**src/rtl/shift_rows_serial_pkg.sv**
```systemverilog
// Shared AES constants, output FSM states and the ShiftRows index map.
// The same index helper serves the forward and inverse ShiftRows blocks.
package shift_rows_serial_pkg;

  localparam int AES_BLOCK_BYTES = 16;
  localparam int AES_ROWS        = 4;

  typedef enum logic {
    S_IDLE,
    S_STREAM
  } sr_state_e;

  // Source byte for output (r,c); inv selects InvShiftRows.
  function automatic logic [3:0] sr_src_idx(
    input logic [1:0] r,
    input logic [1:0] c,
    input logic       inv
  );
    logic [1:0] sc;
    sc = inv ? (c - r) : (c + r);
    return {sc, r};
  endfunction

endpackage

```
**src/rtl/shift_rows_serial_bank.sv**
```systemverilog
// 16x8 register bank: one write port, one combinational read port.
// Contents are deliberately not reset.
module sr_bank
  import shift_rows_serial_pkg::*;
#(
  parameter int NBYTES = AES_BLOCK_BYTES
) (
  input  logic       clock,
  input  logic       i_we,
  input  logic [3:0] i_waddr,
  input  logic [7:0] i_wdata,
  input  logic [3:0] i_raddr,
  output logic [7:0] o_rdata
);

  logic [7:0] r_mem [NBYTES];

  always_ff @(posedge clock) begin
    if (i_we) r_mem[i_waddr] <= i_wdata;
  end

  assign o_rdata = r_mem[i_raddr];

endmodule

```
**src/rtl/shift_rows_serial.sv**
```systemverilog
// Byte-serial AES ShiftRows with ping-pong input banks.
// One bank fills while the other streams out in ShiftRows order.
module shift_rows_serial
  import shift_rows_serial_pkg::*;
#(
  parameter int NBYTES = AES_BLOCK_BYTES
) (
  input  logic       clock,
  input  logic       reset,
  input  logic       clear,
  input  logic       in_valid,
  input  logic [7:0] inbyte,
  output logic [7:0] outbyte,
  output logic       out_valid,
  output logic       out_last
);

  logic [3:0] r_wr_cnt;
  logic       r_wr_sel;
  logic [3:0] r_rd_cnt;
  logic       r_rd_sel;
  sr_state_e  r_state;

  logic       w_accept;
  logic       w_handoff;
  logic [3:0] w_raddr;
  logic [7:0] w_rdata0;
  logic [7:0] w_rdata1;
  logic [7:0] w_rdata;

  assign w_accept  = in_valid & ~clear;
  assign w_handoff = w_accept & (r_wr_cnt == 4'd15);
  assign w_raddr   = sr_src_idx(r_rd_cnt[1:0],
                                r_rd_cnt[3:2], 1'b0);
  assign w_rdata   = r_rd_sel ? w_rdata1 : w_rdata0;

  sr_bank #(.NBYTES(NBYTES)) u_bank0 (
    .clock   (clock),
    .i_we    (w_accept & ~r_wr_sel),
    .i_waddr (r_wr_cnt),
    .i_wdata (inbyte),
    .i_raddr (w_raddr),
    .o_rdata (w_rdata0)
  );

  sr_bank #(.NBYTES(NBYTES)) u_bank1 (
    .clock   (clock),
    .i_we    (w_accept & r_wr_sel),
    .i_waddr (r_wr_cnt),
    .i_wdata (inbyte),
    .i_raddr (w_raddr),
    .o_rdata (w_rdata1)
  );

  always_ff @(posedge clock or posedge reset) begin
    if (reset) begin
      r_wr_cnt <= 4'd0;
      r_wr_sel <= 1'b0;
    end else if (clear) begin
      r_wr_cnt <= 4'd0;
    end else if (in_valid) begin
      r_wr_cnt <= r_wr_cnt + 4'd1;
      if (r_wr_cnt == 4'd15) r_wr_sel <= ~r_wr_sel;
    end
  end

  always_ff @(posedge clock or posedge reset) begin
    if (reset) begin
      r_state   <= S_IDLE;
      r_rd_cnt  <= 4'd0;
      r_rd_sel  <= 1'b0;
      outbyte   <= 8'd0;
      out_valid <= 1'b0;
      out_last  <= 1'b0;
    end else begin
      unique case (r_state)
        S_IDLE: begin
          outbyte   <= 8'd0;
          out_valid <= 1'b0;
          out_last  <= 1'b0;
          if (w_handoff) begin
            r_state  <= S_STREAM;
            r_rd_cnt <= 4'd0;
            r_rd_sel <= r_wr_sel;
          end
        end
        S_STREAM: begin
          outbyte   <= w_rdata;
          out_valid <= 1'b1;
          out_last  <= (r_rd_cnt == 4'd15);
          r_rd_cnt  <= r_rd_cnt + 4'd1;
          // A handoff on the last byte chains the next block gaplessly.
          if (r_rd_cnt == 4'd15) begin
            if (w_handoff) r_rd_sel <= r_wr_sel;
            else           r_state  <= S_IDLE;
          end
        end
      endcase
    end
  end

endmodule

```
**config.mk**
```make
export PLATFORM = asap7
export DESIGN_NAME = shift_rows_serial
export DESIGN_NICKNAME = d
export VERILOG_FILES = /design/src/rtl/shift_rows_serial_pkg.sv /design/src/rtl/shift_rows_serial_bank.sv /design/src/rtl/shift_rows_serial.sv
export SDC_FILE = /design/constraint.sdc
export NUM_CORES = 1
export LEC_CHECK = 0
export BUFFER_PORTS_ARGS = -buffer_cell BUFx2_ASAP7_75t_R
export CORE_UTILIZATION = 40
export CORNER = TC
export CTS_CLUSTER_SIZE = 14
export DETAILED_ROUTE_END_ITERATION = 16
export RECOVER_POWER = 100
export SLEW_MARGIN = 20
export SYNTH_ARGS = -nofsm -noshare
export SYNTH_HDL_FRONTEND = slang
export SYNTH_SLANG_ARGS = --single-unit
```
**constraint.sdc**
```tcl
# times in ps, capacitances in fF
create_clock -name clock -period 330 [get_ports clock]
set_clock_uncertainty 20 [all_clocks]
set_input_delay 33 -clock clock [delete_from_list [all_inputs] [get_ports clock]]
set_output_delay 33 -clock clock [all_outputs]
set_load 2 [all_outputs]
```
# After elaboration in Yosys (flattened, before gate mapping)

Memory sizes are Yosys's and may differ from the RTL's.
Cells that the tools add are included.

$add $sub $neg: 3
Eq/ne operators: 4
Multiplexer cells: 18
Bitwise operators: 7
Reductions and logical operators: 2

Operators with widths:

| operator              | number |
|---|---|
| $pmux W8 S2           | 1 |
| $mux W4               | 3 |
| $add A4 B1 Y4 const B | 2 |
| $eq A4 B4 Y1 const B  | 2 |
| $mux W1               | 8 |
| $mux W8               | 1 |
| $pmux W1 S2           | 4 |
| $pmux W4 S2           | 1 |
| $and A1 B1 Y1         | 4 |
| $not A1 Y1            | 3 |
| $reduce_and A3 Y1     | 1 |
| $add A2 B2 Y2         | 1 |
| $ne A2 B1 Y1 const B  | 1 |
| $ne A2 B2 Y1 const B  | 1 |
| $reduce_bool A2 Y1    | 1 |

Register bits after elaboration: 21
RAM bits: 256
Input bits: 12
Output and inout port bits: 10
Logic and storage cells: 44
Memories kept: 2

Memory list:

| memory        | depth | bits a word | read ports | clocked after memory_dff | write ports | line                         | source |
|---|---|---|---|---|---|---|---|
| u_bank0.r_mem | 16    | 8           | 1          | 0                        | 1           | shift_rows_serial_bank.sv:16 | `logic [7:0] r_mem [NBYTES];` |
| u_bank1.r_mem | 16    | 8           | 1          | 0                        | 1           | shift_rows_serial_bank.sv:16 |  |

# Depth between registers and ports, before layout

Gate-level depths: netlist of run 1.

Word-level depth: 6
Mapped depth: 8
Gate-level depth less buffers: 5

# Hierarchy

A second synthesis of run 1 with hierarchy kept.

Cells, all modules: 1505
Area total of the unflattened synthesis: 196.917 sq um

Modules (own cells, without submodules):

| module            | times used | cells an instance | area each (sq um) |
|---|---|---|---|
| sr_bank           | 2          | 694               | 90.454 |
| shift_rows_serial | 1          | 117               | 16.009 |

# Worst setup path after synthesis of run 1

No wires, ideal clock.

Kind: register to register
Start: reg r_wr_cnt[1]
End: mem u_bank0.r_mem[14][2]
Library setup time: 18.0 ps
Arrival: 261.8 ps
Required time: 292.0 ps
Slack: 30.2 ps
Cell stages (with the launch flop): 8
Clock period less this slack: 299.8 ps
Path through: DFFASRHQNx1 BUFx2 OR5x2 OR2x2 BUFx6f BUFx12f NAND2x1 OA21x2

RTL lines:

| item                     | line                         | source |
|---|---|---|
| start: declaration       | shift_rows_serial.sv:18      | `logic [3:0] r_wr_cnt;` |
| start signal: assignment | shift_rows_serial.sv:62      | `r_wr_cnt <= r_wr_cnt + 4'd1;` |
| end: declaration         | shift_rows_serial_bank.sv:16 |  |

Straight into the memory's write port.

# Final worst setup path of run 1

Start: reg r_rd_cnt[1]
End: reg outbyte[1]

Longest elaborated chain between the ends: 4

Ends and longest elaborated chain:

| item                     | line                        | source |
|---|---|---|
| start: declaration       | shift_rows_serial.sv:20     | `logic [3:0] r_rd_cnt;` |
| start signal: assignment | shift_rows_serial.sv:91     | `r_rd_cnt <= r_rd_cnt + 4'd1;` |
| $add A2 B2 Y2            | shift_rows_serial_pkg.sv:20 | `sc = inv ? (c - r) : (c + r);` |
| $mem_v2 Z16 W8           | n/a                         |  |
| $mux W8 *                | shift_rows_serial.sv:35     | `assign w_rdata = r_rd_sel ? w_rdata1 : w_rdata0;` |
| $pmux W8 S2 *            | shift_rows_serial.sv:76     | `unique case (r_state)` |
| end signal: assignment   | shift_rows_serial.sv:88     | `outbyte <= w_rdata;` |
| end: declaration         | shift_rows_serial.sv:13     | `output logic [7:0] outbyte,` |

Mark *: on every way between the ends. The rest lies on a longest branch, timed or not.
A chain may end at the register's enable or synchronous reset.

==> flow_metrics.py, run 1 <==
metrics = {
    "outcome": {
        "status": "complete, no violations",
    },
    "route": {
        "ant_nets": 0,
        "avgViaCountPerCell": 7.89,
        "dr.pass1.iters": 4,
        "dr_total_vias": 12300,
        "first_iter_violations": 249,
        "routed_wirelength_um": 4160,
        "route.detailed.drc": 0,
        "wire_per_inst_um": 2.66,
    },
    "place": {
        "port-buffer-count": 21,
        "dp.final_hpwl_um": 2690,
        "dpl_cell_area_um2": 189,
        "post-place-ws_ps": 18.1,
        "place.gp.congestion": 0.594,
    },
    "clock_tree": {
        "htreeDepth": 1,
        "root_buffer": "BUFx8",
        "cts_buffers": 23,
        "cts.sinks": 277,
        "cts_tree": "done",
        "clk_latency_ps": 93,
        "clockBufferDepth": 3,
        "clk_pin_slew_ps": 14,
        "cts_resized": 0,
    },
    "pwr": {
        "power-per-cell-area_nw_per_um2": 11000,
        "ir_drop_mv": 6.91,
        "leakage_nw": 191,
    },
    "synth": {
        "syn_avg_cell_area_um2": 0.134,
        "synth_seq_cells": 277,
        "synth_warnings": 1,
        "synth_ff_type": "DFFHQNx1",
        "synth_area_leaders": "DFFHQNx1 (40%), AO21x1 (14%), NOR2x1 (7.0%)",
        "ys_seq_area_frac": 0.442,
        "async_reset_ff_frac": 0.0758,
        "synth_compound_area_frac": 0.271,
        "synth.distinct_cells": 40,
        "synth.most_common_cell": "AO21x1",
        "synth_comb_area_leader": "compound AO/OA/AOI/OAI gates",
        "yosys.area_share.simple": 0.214,
        "syn-cell-area_um2": 187,
        "synth_common_cells": "AO21x1 (307), DFFHQNx1 (256), NOR2x1 (150)",
        "netlist_instances": 1392,
        "yosysTopAreaCell": "DFFHQNx1",
        "synthXorXnorAreaFrac": 0.00515,
        "synth_top_area_frac": 0.400,
        "yosys.area_share.adder": 0,
    },
    "finish": {
        "fillers": 2174,
        "n_antenna_cell": 0,
        "multi_input_area_um2": 90.8,
        "register_area_um2": 82.6,
        "syn_to_final_growth_pct": 5.08,
        "nets": 1412,
        "drive_above_1_share": 0.255,
        "final_area_um2": 196,
    },
    "floorplanning": {
        "ios": 22,
        "coreArea_um2": 460,
        "die_h_um": 23.6,
        "rows": 79,
        "start_util": 0.406,
        "die-width_um": 23.6,
        "dieArea_um2": 557,
    },
    "global_route": {
        "grt.total_usage": 0.0879,
        "grt_max_degree": 46,
        "grt_pass1_vias": 10500,
        "grt_overflow": 0,
        "grt_pass1_wl_um": 6200,
    },
    "timing": {
        "setup-tns-final_ps": 0,
        "maxSlewViolCount": 0,
        "max_slew_margin": 0.356,
        "clock.fmax_mhz": 3060,
        "worst_slack_ps": 3.64,
        "timing.final.setup_violations": 0,
        "rsz0062_at_grt": "false",
        "fin_crit_ps": 326,
        "tightest_slew_ps": 206,
        "finalCritPeriodShare": 0.989,
        "hold_violations": 0,
    },
    "hold_path": {
        "hold_class": "input port to register",
    },
    "critical_path": {
        "path_class": "register to register",
        "cp_max_fo": 37,
        "setup.worst_path.end_class": "register",
        "critPathLaunchType": "register",
        "arrival_ps": 390,
        "worst_ep_required_time_ps": 394,
    },
    "run": {
        "cap_violations": 0,
    },
}
==> per-layer routing <==
| layer | part of all wire | up-vias | global-route usage | wire, um |
|---|---|---|---|---|
| M1 | - | 4697 | - | - |
| M3 | 0.45 | 655 | 0.164 | 1860 |
| M5 | 0.015 | 0 | 0.0131 | 62 |
| M4 | 0.078 | 58 | 0.0144 | 324 |
| M7 | 0 | - | 0 | 0 |
| M6 | 0 | 0 | 0 | 0 |
| M2 | 0.46 | 6918 | 0.239 | 1910 |
==> cells by family (layout without fill, tap and decap cells) <==
logic type | after synthesis | count (layout)
AO/OA/AOI/OAI | 499 | 499
AND/OR/NAND/NOR | 439 | 439
flip-flops | 277 | 277
buffers and inverters | 170 | 163
XOR/XNOR | 6 | 6
other | 1 | 21
==> what timing repair did <==
action / CTS / global route
hold endpoints to repair: 81 / 0
hold buffers: 13 / 0
setup buffers: 0 / 0
==> layout by cell type, fill, tap and decap left out, drive strengths merged, types with 32 or more instances in the layout <==
cell    netlist  layout
AND2        117     117
AND3         35      35
AO21        308     308
AOI22        32      32
BUF         118     111
DFFHQN      256     256
INV          52      52
NAND2       110     110
NOR2        158     158
OA21         84      84
==> path summary, 6_finish.rpt <==
check                                           end           startpoint  slack, ps  depth (start not counted)
worst min register to register  u_bank1.r_mem[1][2]  u_bank1.r_mem[1][2]         44                          2
worst min-delay path            u_bank1.r_mem[0][0]            inbyte[0]          1                          2
max in group asynchronous                outbyte[6]                reset        242                          4
worst max register to register           outbyte[1]          r_rd_cnt[1]          4                          7
min in group asynchronous                 out_valid                reset          3                          4
worst max-delay path                     outbyte[1]          r_rd_cnt[1]          4                          7
==> power breakdown <==
part           switching [mW]  leakage (nW)  internal [mW]
Combinational          0.0937           121          0.124
Clock                   0.359          11.7          0.474
Sequential             0.0420          58.8           1.06
==> final cells by class <==
cell class | instances | area share
Tie cell | 21 | 0.00468
Inverter | 52 | 0.0122
Clock buffer | 30 | 0.0386
Tap cell | 158 | 0.0235
Multi-Input combinational cell | 944 | 0.463
Sequential cell | 277 | 0.421
Timing Repair Buffer | 81 | 0.0374
==> per-stage QoR <==
step           power [mW]   util  hold slack [ps]  instances
6_report             2.15  0.427             1.30       1563
4_1_cts              2.16  0.429            0.599       1563
5_1_grt              2.20  0.427             3.39       1563
3_3_place_gp         1.34  0.410             39.9       1520
3_5_place_dp         1.34  0.410             39.5       1520
2_1_floorplan        1.31      -             8.50       1412
==> registers in the layout, indices dropped and copies added (netlist names) <==
register	count
u_bank0.r_mem	128
r_rd_sel	1
r_wr_cnt	4
out_last	1
out_valid	1
r_rd_cnt	4
r_wr_sel	1
outbyte	8
u_bank1.r_mem	128
r_state	1
==> worst max-delay path, cell delays in order, from the launching register on <==
cell and delay, ps:
DFFASRHQNx1 68, BUFx6f 28, INVx3 17, BUFx10 33, OA211x2 52, AO21x1 26, AO32x1 31, AO22x2 27
(Power assumes the default switching activity.)
==> run 2: changes to the inputs <==
--- a/config.mk
+++ b/config.mk
@@ -10,8 +10,9 @@
 export CORNER = TC
 export CTS_CLUSTER_SIZE = 14
 export DETAILED_ROUTE_END_ITERATION = 16
+export GPL_TIMING_DRIVEN = 0
+export PLACE_DENSITY_LB_ADDON = 0.3
 export RECOVER_POWER = 100
-export SLEW_MARGIN = 20
 export SYNTH_ARGS = -nofsm -noshare
 export SYNTH_HDL_FRONTEND = slang
 export SYNTH_SLANG_ARGS = --single-unit
==> run 2 against run 1 <==
  * The flow now finishes with violations (negative setup slack)
  * Design area grew 4.0%
  * Largest cell class unchanged
  * Power is 0.31% higher
  * Sequential cell count did not move
  * Worst setup slack worse by 5.4 ps
  * Maximum frequency down 1.6%
  * First-iteration DRC count increased by 31%
  * Sequential power about the same
==> flow_metrics.py, run 2 (synthesis results as in run 1) <==
metrics = {
    "floorplanning": {
        "die-width_um": 23.6,
        "ios": 22,
        "coreArea_um2": 460,
        "rows": 79,
        "start_util": 0.406,
        "dieArea_um2": 557,
        "die_h_um": 23.6,
    },
    "place": {
        "dp.final_hpwl_um": 3270,
        "post-place-ws_ps": -7.30,
        "port-buffer-count": 20,
        "place.gp.congestion": 0.650,
        "dp.cells": 1590,
    },
    "timing": {
        "finalCritPeriodShare": 1.01,
        "fin_crit_ps": 332,
        "timing.final.setup_violations": 6,
        "hold_violations": 0,
        "worst_slack_ps": -1.77,
        "max_slew_margin": 0.708,
        "rsz0062_at_grt": "true",
        "maxSlewViolCount": 0,
        "clock.fmax_mhz": 3010,
        "tightest_slew_ps": 93.5,
        "holdWs_ps": 3.93,
    },
    "finish": {
        "layout_commonest_cell": "AO21x1",
        "final_cell_mix": "AO21x1 (307), DFFHQNx1 (256), NOR2x1 (150)",
        "drive_above_1_share": 0.303,
        "fin_cells": 1659,
        "top_regs": "u_bank0.r_mem x128, u_bank1.r_mem x128, outbyte x8",
        "syn_to_final_growth_pct": 9.30,
        "n_antenna_cell": 0,
        "nets": 1510,
    },
    "clock_tree": {
        "clockBufferDepth": 3,
        "htreeDepth": 1,
        "root_buffer": "BUFx8",
        "cts_tree": "done",
        "clk_pin_slew_ps": 14,
        "clk_latency_ps": 91,
        "cts_buffers": 23,
        "cts.sinks": 277,
    },
    "pwr": {
        "p_comb_frac": 0.109,
        "p_int_mw": 1.66,
        "clockPowerShare": 0.382,
        "power.switching_uw": 500,
        "leakage_nw": 204,
        "pwr-share-seq": 0.509,
        "power-per-cell-area_nw_per_um2": 10600,
        "sw_frac_of_total": 0.232,
        "ir_drop_mv": 6.06,
    },
    "route": {
        "avgViaCountPerCell": 7.76,
        "first_iter_violations": 325,
        "dr.pass1.iters": 4,
        "route.detailed.drc": 0,
        "routed_wirelength_um": 4670,
        "dr_total_vias": 12900,
        "wire_per_inst_um": 2.81,
        "ant_nets": 0,
    },
    "critical_path": {
        "critPathLaunchType": "register",
        "path_class": "register to register",
        "arrival_ps": 392,
        "setup.worst_path.end_class": "register",
        "worst_ep_required_time_ps": 390,
        "cp_max_fo": 10,
    },
    "run": {
        "cap_violations": 0,
    },
    "global_route": {
        "grt_overflow": 0,
        "grt_pass1_wl_um": 6750,
        "grt.total_usage": 0.0987,
        "grt_max_degree": 16,
        "grt_pass1_vias": 11000,
    },
    "hold_path": {
        "hold_class": "input port to register",
    },
    "outcome": {
        "violations": "negative setup slack",
        "status": "complete, but fails checks",
    },
}
## run 2: changes by cell type in the layout (fill, tap and decap cells not counted)
cell,previous run,this run
AND2x4,0,4
INVx1,48,49
AND4x1,2,0
BUFx2,49,134
INVx3,1,0
AND4x2,0,2
BUFx12f,0,2
AND2x2,117,113
BUFx4f,0,9
BUFx3,24,25
BUFx10,2,1
## run 2: what timing repair did
action,4_1_cts,5_1_grt
hold buffers,35,0
setup endpoints to repair,8,13
resized for setup,5,34
hold endpoints to repair,228,0
cloned,0,0
pin swaps,0,5
setup buffers,1,5
## run 2: final cells by class
class	count	area (um^2)
multi-input combinational	944	91.1
timing repair buffer	61	4.59
tie	21	0.919
clock buffer	28	7.44
fill	2331	255
inverter	52	2.36
sequential	277	82.6
tap	158	4.61
buffer	118	10.5
## run 2: path summary, 6_finish.rpt
check | start | endpoint | slack, ps | depth (start not counted)
max | r_wr_cnt[3] | u_bank1.r_mem[8][6] | -2 | 8
min | inbyte[3] | u_bank0.r_mem[8][3] | 4 | 5
max reg2reg | r_wr_cnt[3] | u_bank1.r_mem[8][6] | -2 | 8
min reg2reg | u_bank1.r_mem[13][6] | u_bank1.r_mem[13][6] | 45 | 2
max in group asynchronous | reset | outbyte[7] | 195 | 7
min in group asynchronous | reset | r_state | 11 | 6
## run 2: worst max-delay path, cell delays in order, from the launching register on
cell,delay (ps)
DFFASRHQNx1,59
BUFx2,35
INVx1,22
AND2x2,27
BUFx2,40
AND2x4,36
BUFx2,38
NOR2x1,15
AO21x1,23
## run 2: power groups by stage
stage          Combinational [mW]  Sequential (mW)  Clock [mW]
6_report                    0.236             1.10       0.824
5_1_grt                     0.247             1.10       0.860
4_1_cts                     0.235             1.10       0.830
3_5_place_dp                0.228             1.12           0
3_3_place_gp                0.226             1.12           0
2_1_floorplan               0.193             1.12           0
## run 2: stage by stage
stage                     instance area (um^2)  TNS, ps   util  power (mW)
after floorplan                            188        0      -        1.31
after global placement                     194    -13.1  0.422        1.35
after detailed placement                   194    -26.3  0.422        1.35
after CTS                                  204    -7.27  0.444        2.16
after global routing                       204    -94.0  0.444        2.21
final                                      204    -7.62  0.444        2.16
## run 2: metal layers
metal  routed length, um  vias up  track usage
M2                  1930     7130        0.255
M5                   100        0       0.0168
M3                  2160      792        0.191
M6                     0        0            0
M4                   475       67       0.0185
M7                     0        -            0
M1                     -     4891            -
==> run 3: changes to the inputs <==
--- a/config.mk
+++ b/config.mk
@@ -5,7 +5,7 @@
 export SDC_FILE = /design/constraint.sdc
 export NUM_CORES = 1
 export LEC_CHECK = 0
-export BUFFER_PORTS_ARGS = -buffer_cell BUFx2_ASAP7_75t_R
+export BUFFER_PORTS_ARGS = -buffer_cell BUFx3_ASAP7_75t_R
 export CORE_UTILIZATION = 40
 export CORNER = TC
 export CTS_CLUSTER_SIZE = 14
@@ -13,6 +13,8 @@
 export GPL_TIMING_DRIVEN = 0
 export PLACE_DENSITY_LB_ADDON = 0.3
 export RECOVER_POWER = 100
+export SETUP_SLACK_MARGIN = 30.0
 export SYNTH_ARGS = -nofsm -noshare
 export SYNTH_HDL_FRONTEND = slang
 export SYNTH_SLANG_ARGS = --single-unit
+export TNS_END_PERCENT = 10
==> run 3 against run 2 <==
  * The run now ends clean
  * Critical path type unchanged
  * Count of clock-buffer cells in the layout is 1 higher
  * Largest power group unchanged
  * Cell count is 1.9% higher
  * Maximum frequency is 2.3% higher
==> flow_metrics.py, run 3 (synthesis results as in run 1) <==
metrics = {
    "outcome": {
        "status": "complete, no violations",
    },
    "route": {
        "wire_per_inst_um": 2.78,
        "routed_wirelength_um": 4700,
        "dr.pass1.iters": 4,
        "first_iter_violations": 358,
        "route.detailed.drc": 0,
        "ant_nets": 0,
        "avgViaCountPerCell": 7.67,
        "dr_total_vias": 13000,
    },
    "timing": {
        "max_slew_margin": 0.702,
        "hold_violations": 0,
        "finalCritPeriodShare": 0.983,
        "maxSlewViolCount": 0,
        "timing.final.setup_violations": 0,
        "fin_crit_ps": 324,
        "clock.fmax_mhz": 3080,
        "rsz0062_at_grt": "true",
        "tightest_slew_ps": 95.5,
        "setup-tns-final_ps": 0,
        "worst_slack_ps": 5.69,
        "holdWs_ps": 6.61,
    },
    "critical_path": {
        "ff2ff_path_depth": 7,
        "path_depth": 7,
        "endpoint": "u_bank1.r_mem[3][6]",
        "cp_slowest_cell": "DFFASRHQNx1",
        "setup.worst_path.start": "r_wr_cnt[1]",
        "rr_startpoint": "r_wr_cnt[1]",
        "arrival_ps": 385,
        "worst_ep_required_time_ps": 390,
        "path_class": "register to register",
        "crit_chain": "BUFx2, OR3x1, OR4x1, BUFx2, BUFx2, NAND2x1, OA21x2",
        "cp_max_fo": 10,
        "setup.worst_path.end_class": "register",
        "critical_path_buf_inv_count": 3,
        "crit_top_cell": "BUFx2",
        "max_stage_delay_ps": 67,
        "r2r-end": "u_bank1.r_mem[3][6]",
        "critPathLaunchType": "register",
        "critical-path-top-delay-family": "buffers and inverters",
        "r2r_slack_ps": 6,
    },
    "global_route": {
        "grt_max_degree": 22,
        "grt_pass1_wl_um": 6800,
        "grt_pass1_vias": 11300,
        "grt.total_usage": 0.0992,
        "grt_overflow": 0,
    },
    "place": {
        "dpl_cell_area_um2": 194,
        "post-place-ws_ps": -6.19,
        "place.gp.congestion": 0.649,
        "dp.cells": 1590,
        "port-buffer-count": 20,
        "dp.final_hpwl_um": 3280,
    },
    "clock_tree": {
        "cts_buffers": 23,
        "root_buffer": "BUFx8",
        "clockBufferDepth": 3,
        "cts.sinks": 277,
        "clk_latency_ps": 94,
        "clk_pin_slew_ps": 15,
        "cts_tree": "done",
        "htreeDepth": 1,
    },
    "finish": {
        "multi_input_area_um2": 91.4,
        "top_regs": "u_bank0.r_mem x128, u_bank1.r_mem x128, outbyte x8",
        "nets": 1539,
        "fin_util": 0.452,
        "syn_to_final_growth_pct": 11.2,
        "final_area_um2": 208,
        "fin_cells": 1690,
        "final_cell_mix": "AO21x1 (307), DFFHQNx1 (256), NOR2x1 (150)",
        "n_antenna_cell": 0,
        "drive_above_1_share": 0.320,
        "fillers": 2261,
        "register_area_um2": 82.6,
        "layout_commonest_cell": "AO21x1",
    },
    "floorplanning": {
        "start_util": 0.406,
        "die-width_um": 23.6,
        "die_h_um": 23.6,
        "dieArea_um2": 557,
        "coreArea_um2": 460,
        "ios": 22,
        "rows": 79,
    },
    "pwr": {
        "leakage_nw": 212,
        "power-per-cell-area_nw_per_um2": 10500,
        "design_power_total_mw": 2.18,
        "ir_drop_mv": 7.79,
    },
    "hold_path": {
        "hold_class": "input port to asynchronous set/reset pin",
    },
    "run": {
        "cap_violations": 0,
    },
}
[run 3: cell types whose count changed in the layout (fill, tap and decap cells not counted), moves of 3 or more]
cell	change
NAND2x1	-5
BUFx6f	+9
AND2x2	+3
BUFx2	+11
AND2x4	-3
NAND2x2	+5
BUFx3	+9
[run 3: report_power, final]
part / leakage, nW / switching, mW / internal [mW]
Combinational: 141 / 0.105 / 0.134
Sequential: 58.8 / 0.0407 / 1.06
Clock: 11.8 / 0.367 / 0.474
[run 3: worst min path at each step]
stage           from           to  depth (start not counted)
4_1_cts        reset  r_wr_cnt[1]                          6
2_1_floorplan  clear  r_wr_cnt[1]                          1
5_1_grt        reset  r_wr_cnt[1]                          6
3_5_place_dp   clear  r_wr_cnt[1]                          2
3_3_place_gp   clear  r_wr_cnt[1]                          2
6_report       reset  r_wr_cnt[1]                          6
[run 3: cell type report]
class                   count  share of cell area
well taps                 158              0.0222
tie cells                  21             0.00442
clock inverters             1            0.000702
inverters                  52              0.0116
multi-input cells         944               0.440
plain buffers             118              0.0533
clock buffers              29              0.0361
flip-flops and latches    277               0.398
repair buffers             90              0.0343
[run 3: worst register-to-register path, stage by stage (launching register included)]
cell and delay, ps:
DFFASRHQNx1 67, BUFx2 33, OR3x1 35, OR4x1 40, BUFx2 33, BUFx2 41
NAND2x1 18, OA21x2 23
[run 3: timing repair]
item	CTS	global route
hold buffers	40	0
endpoints found under the hold margin	276	0
cloned	1	1
resized for setup	52	13
pin swaps	13	10
setup endpoints to repair	129	136
setup buffers	16	12
[run 3: per-layer routing]
layer	wire length, um	GRT usage
M4	480	0.0288
M5	95	0.0142
M6	0	0
M7	0	0
M3	2250	0.198
M2	1870	0.242
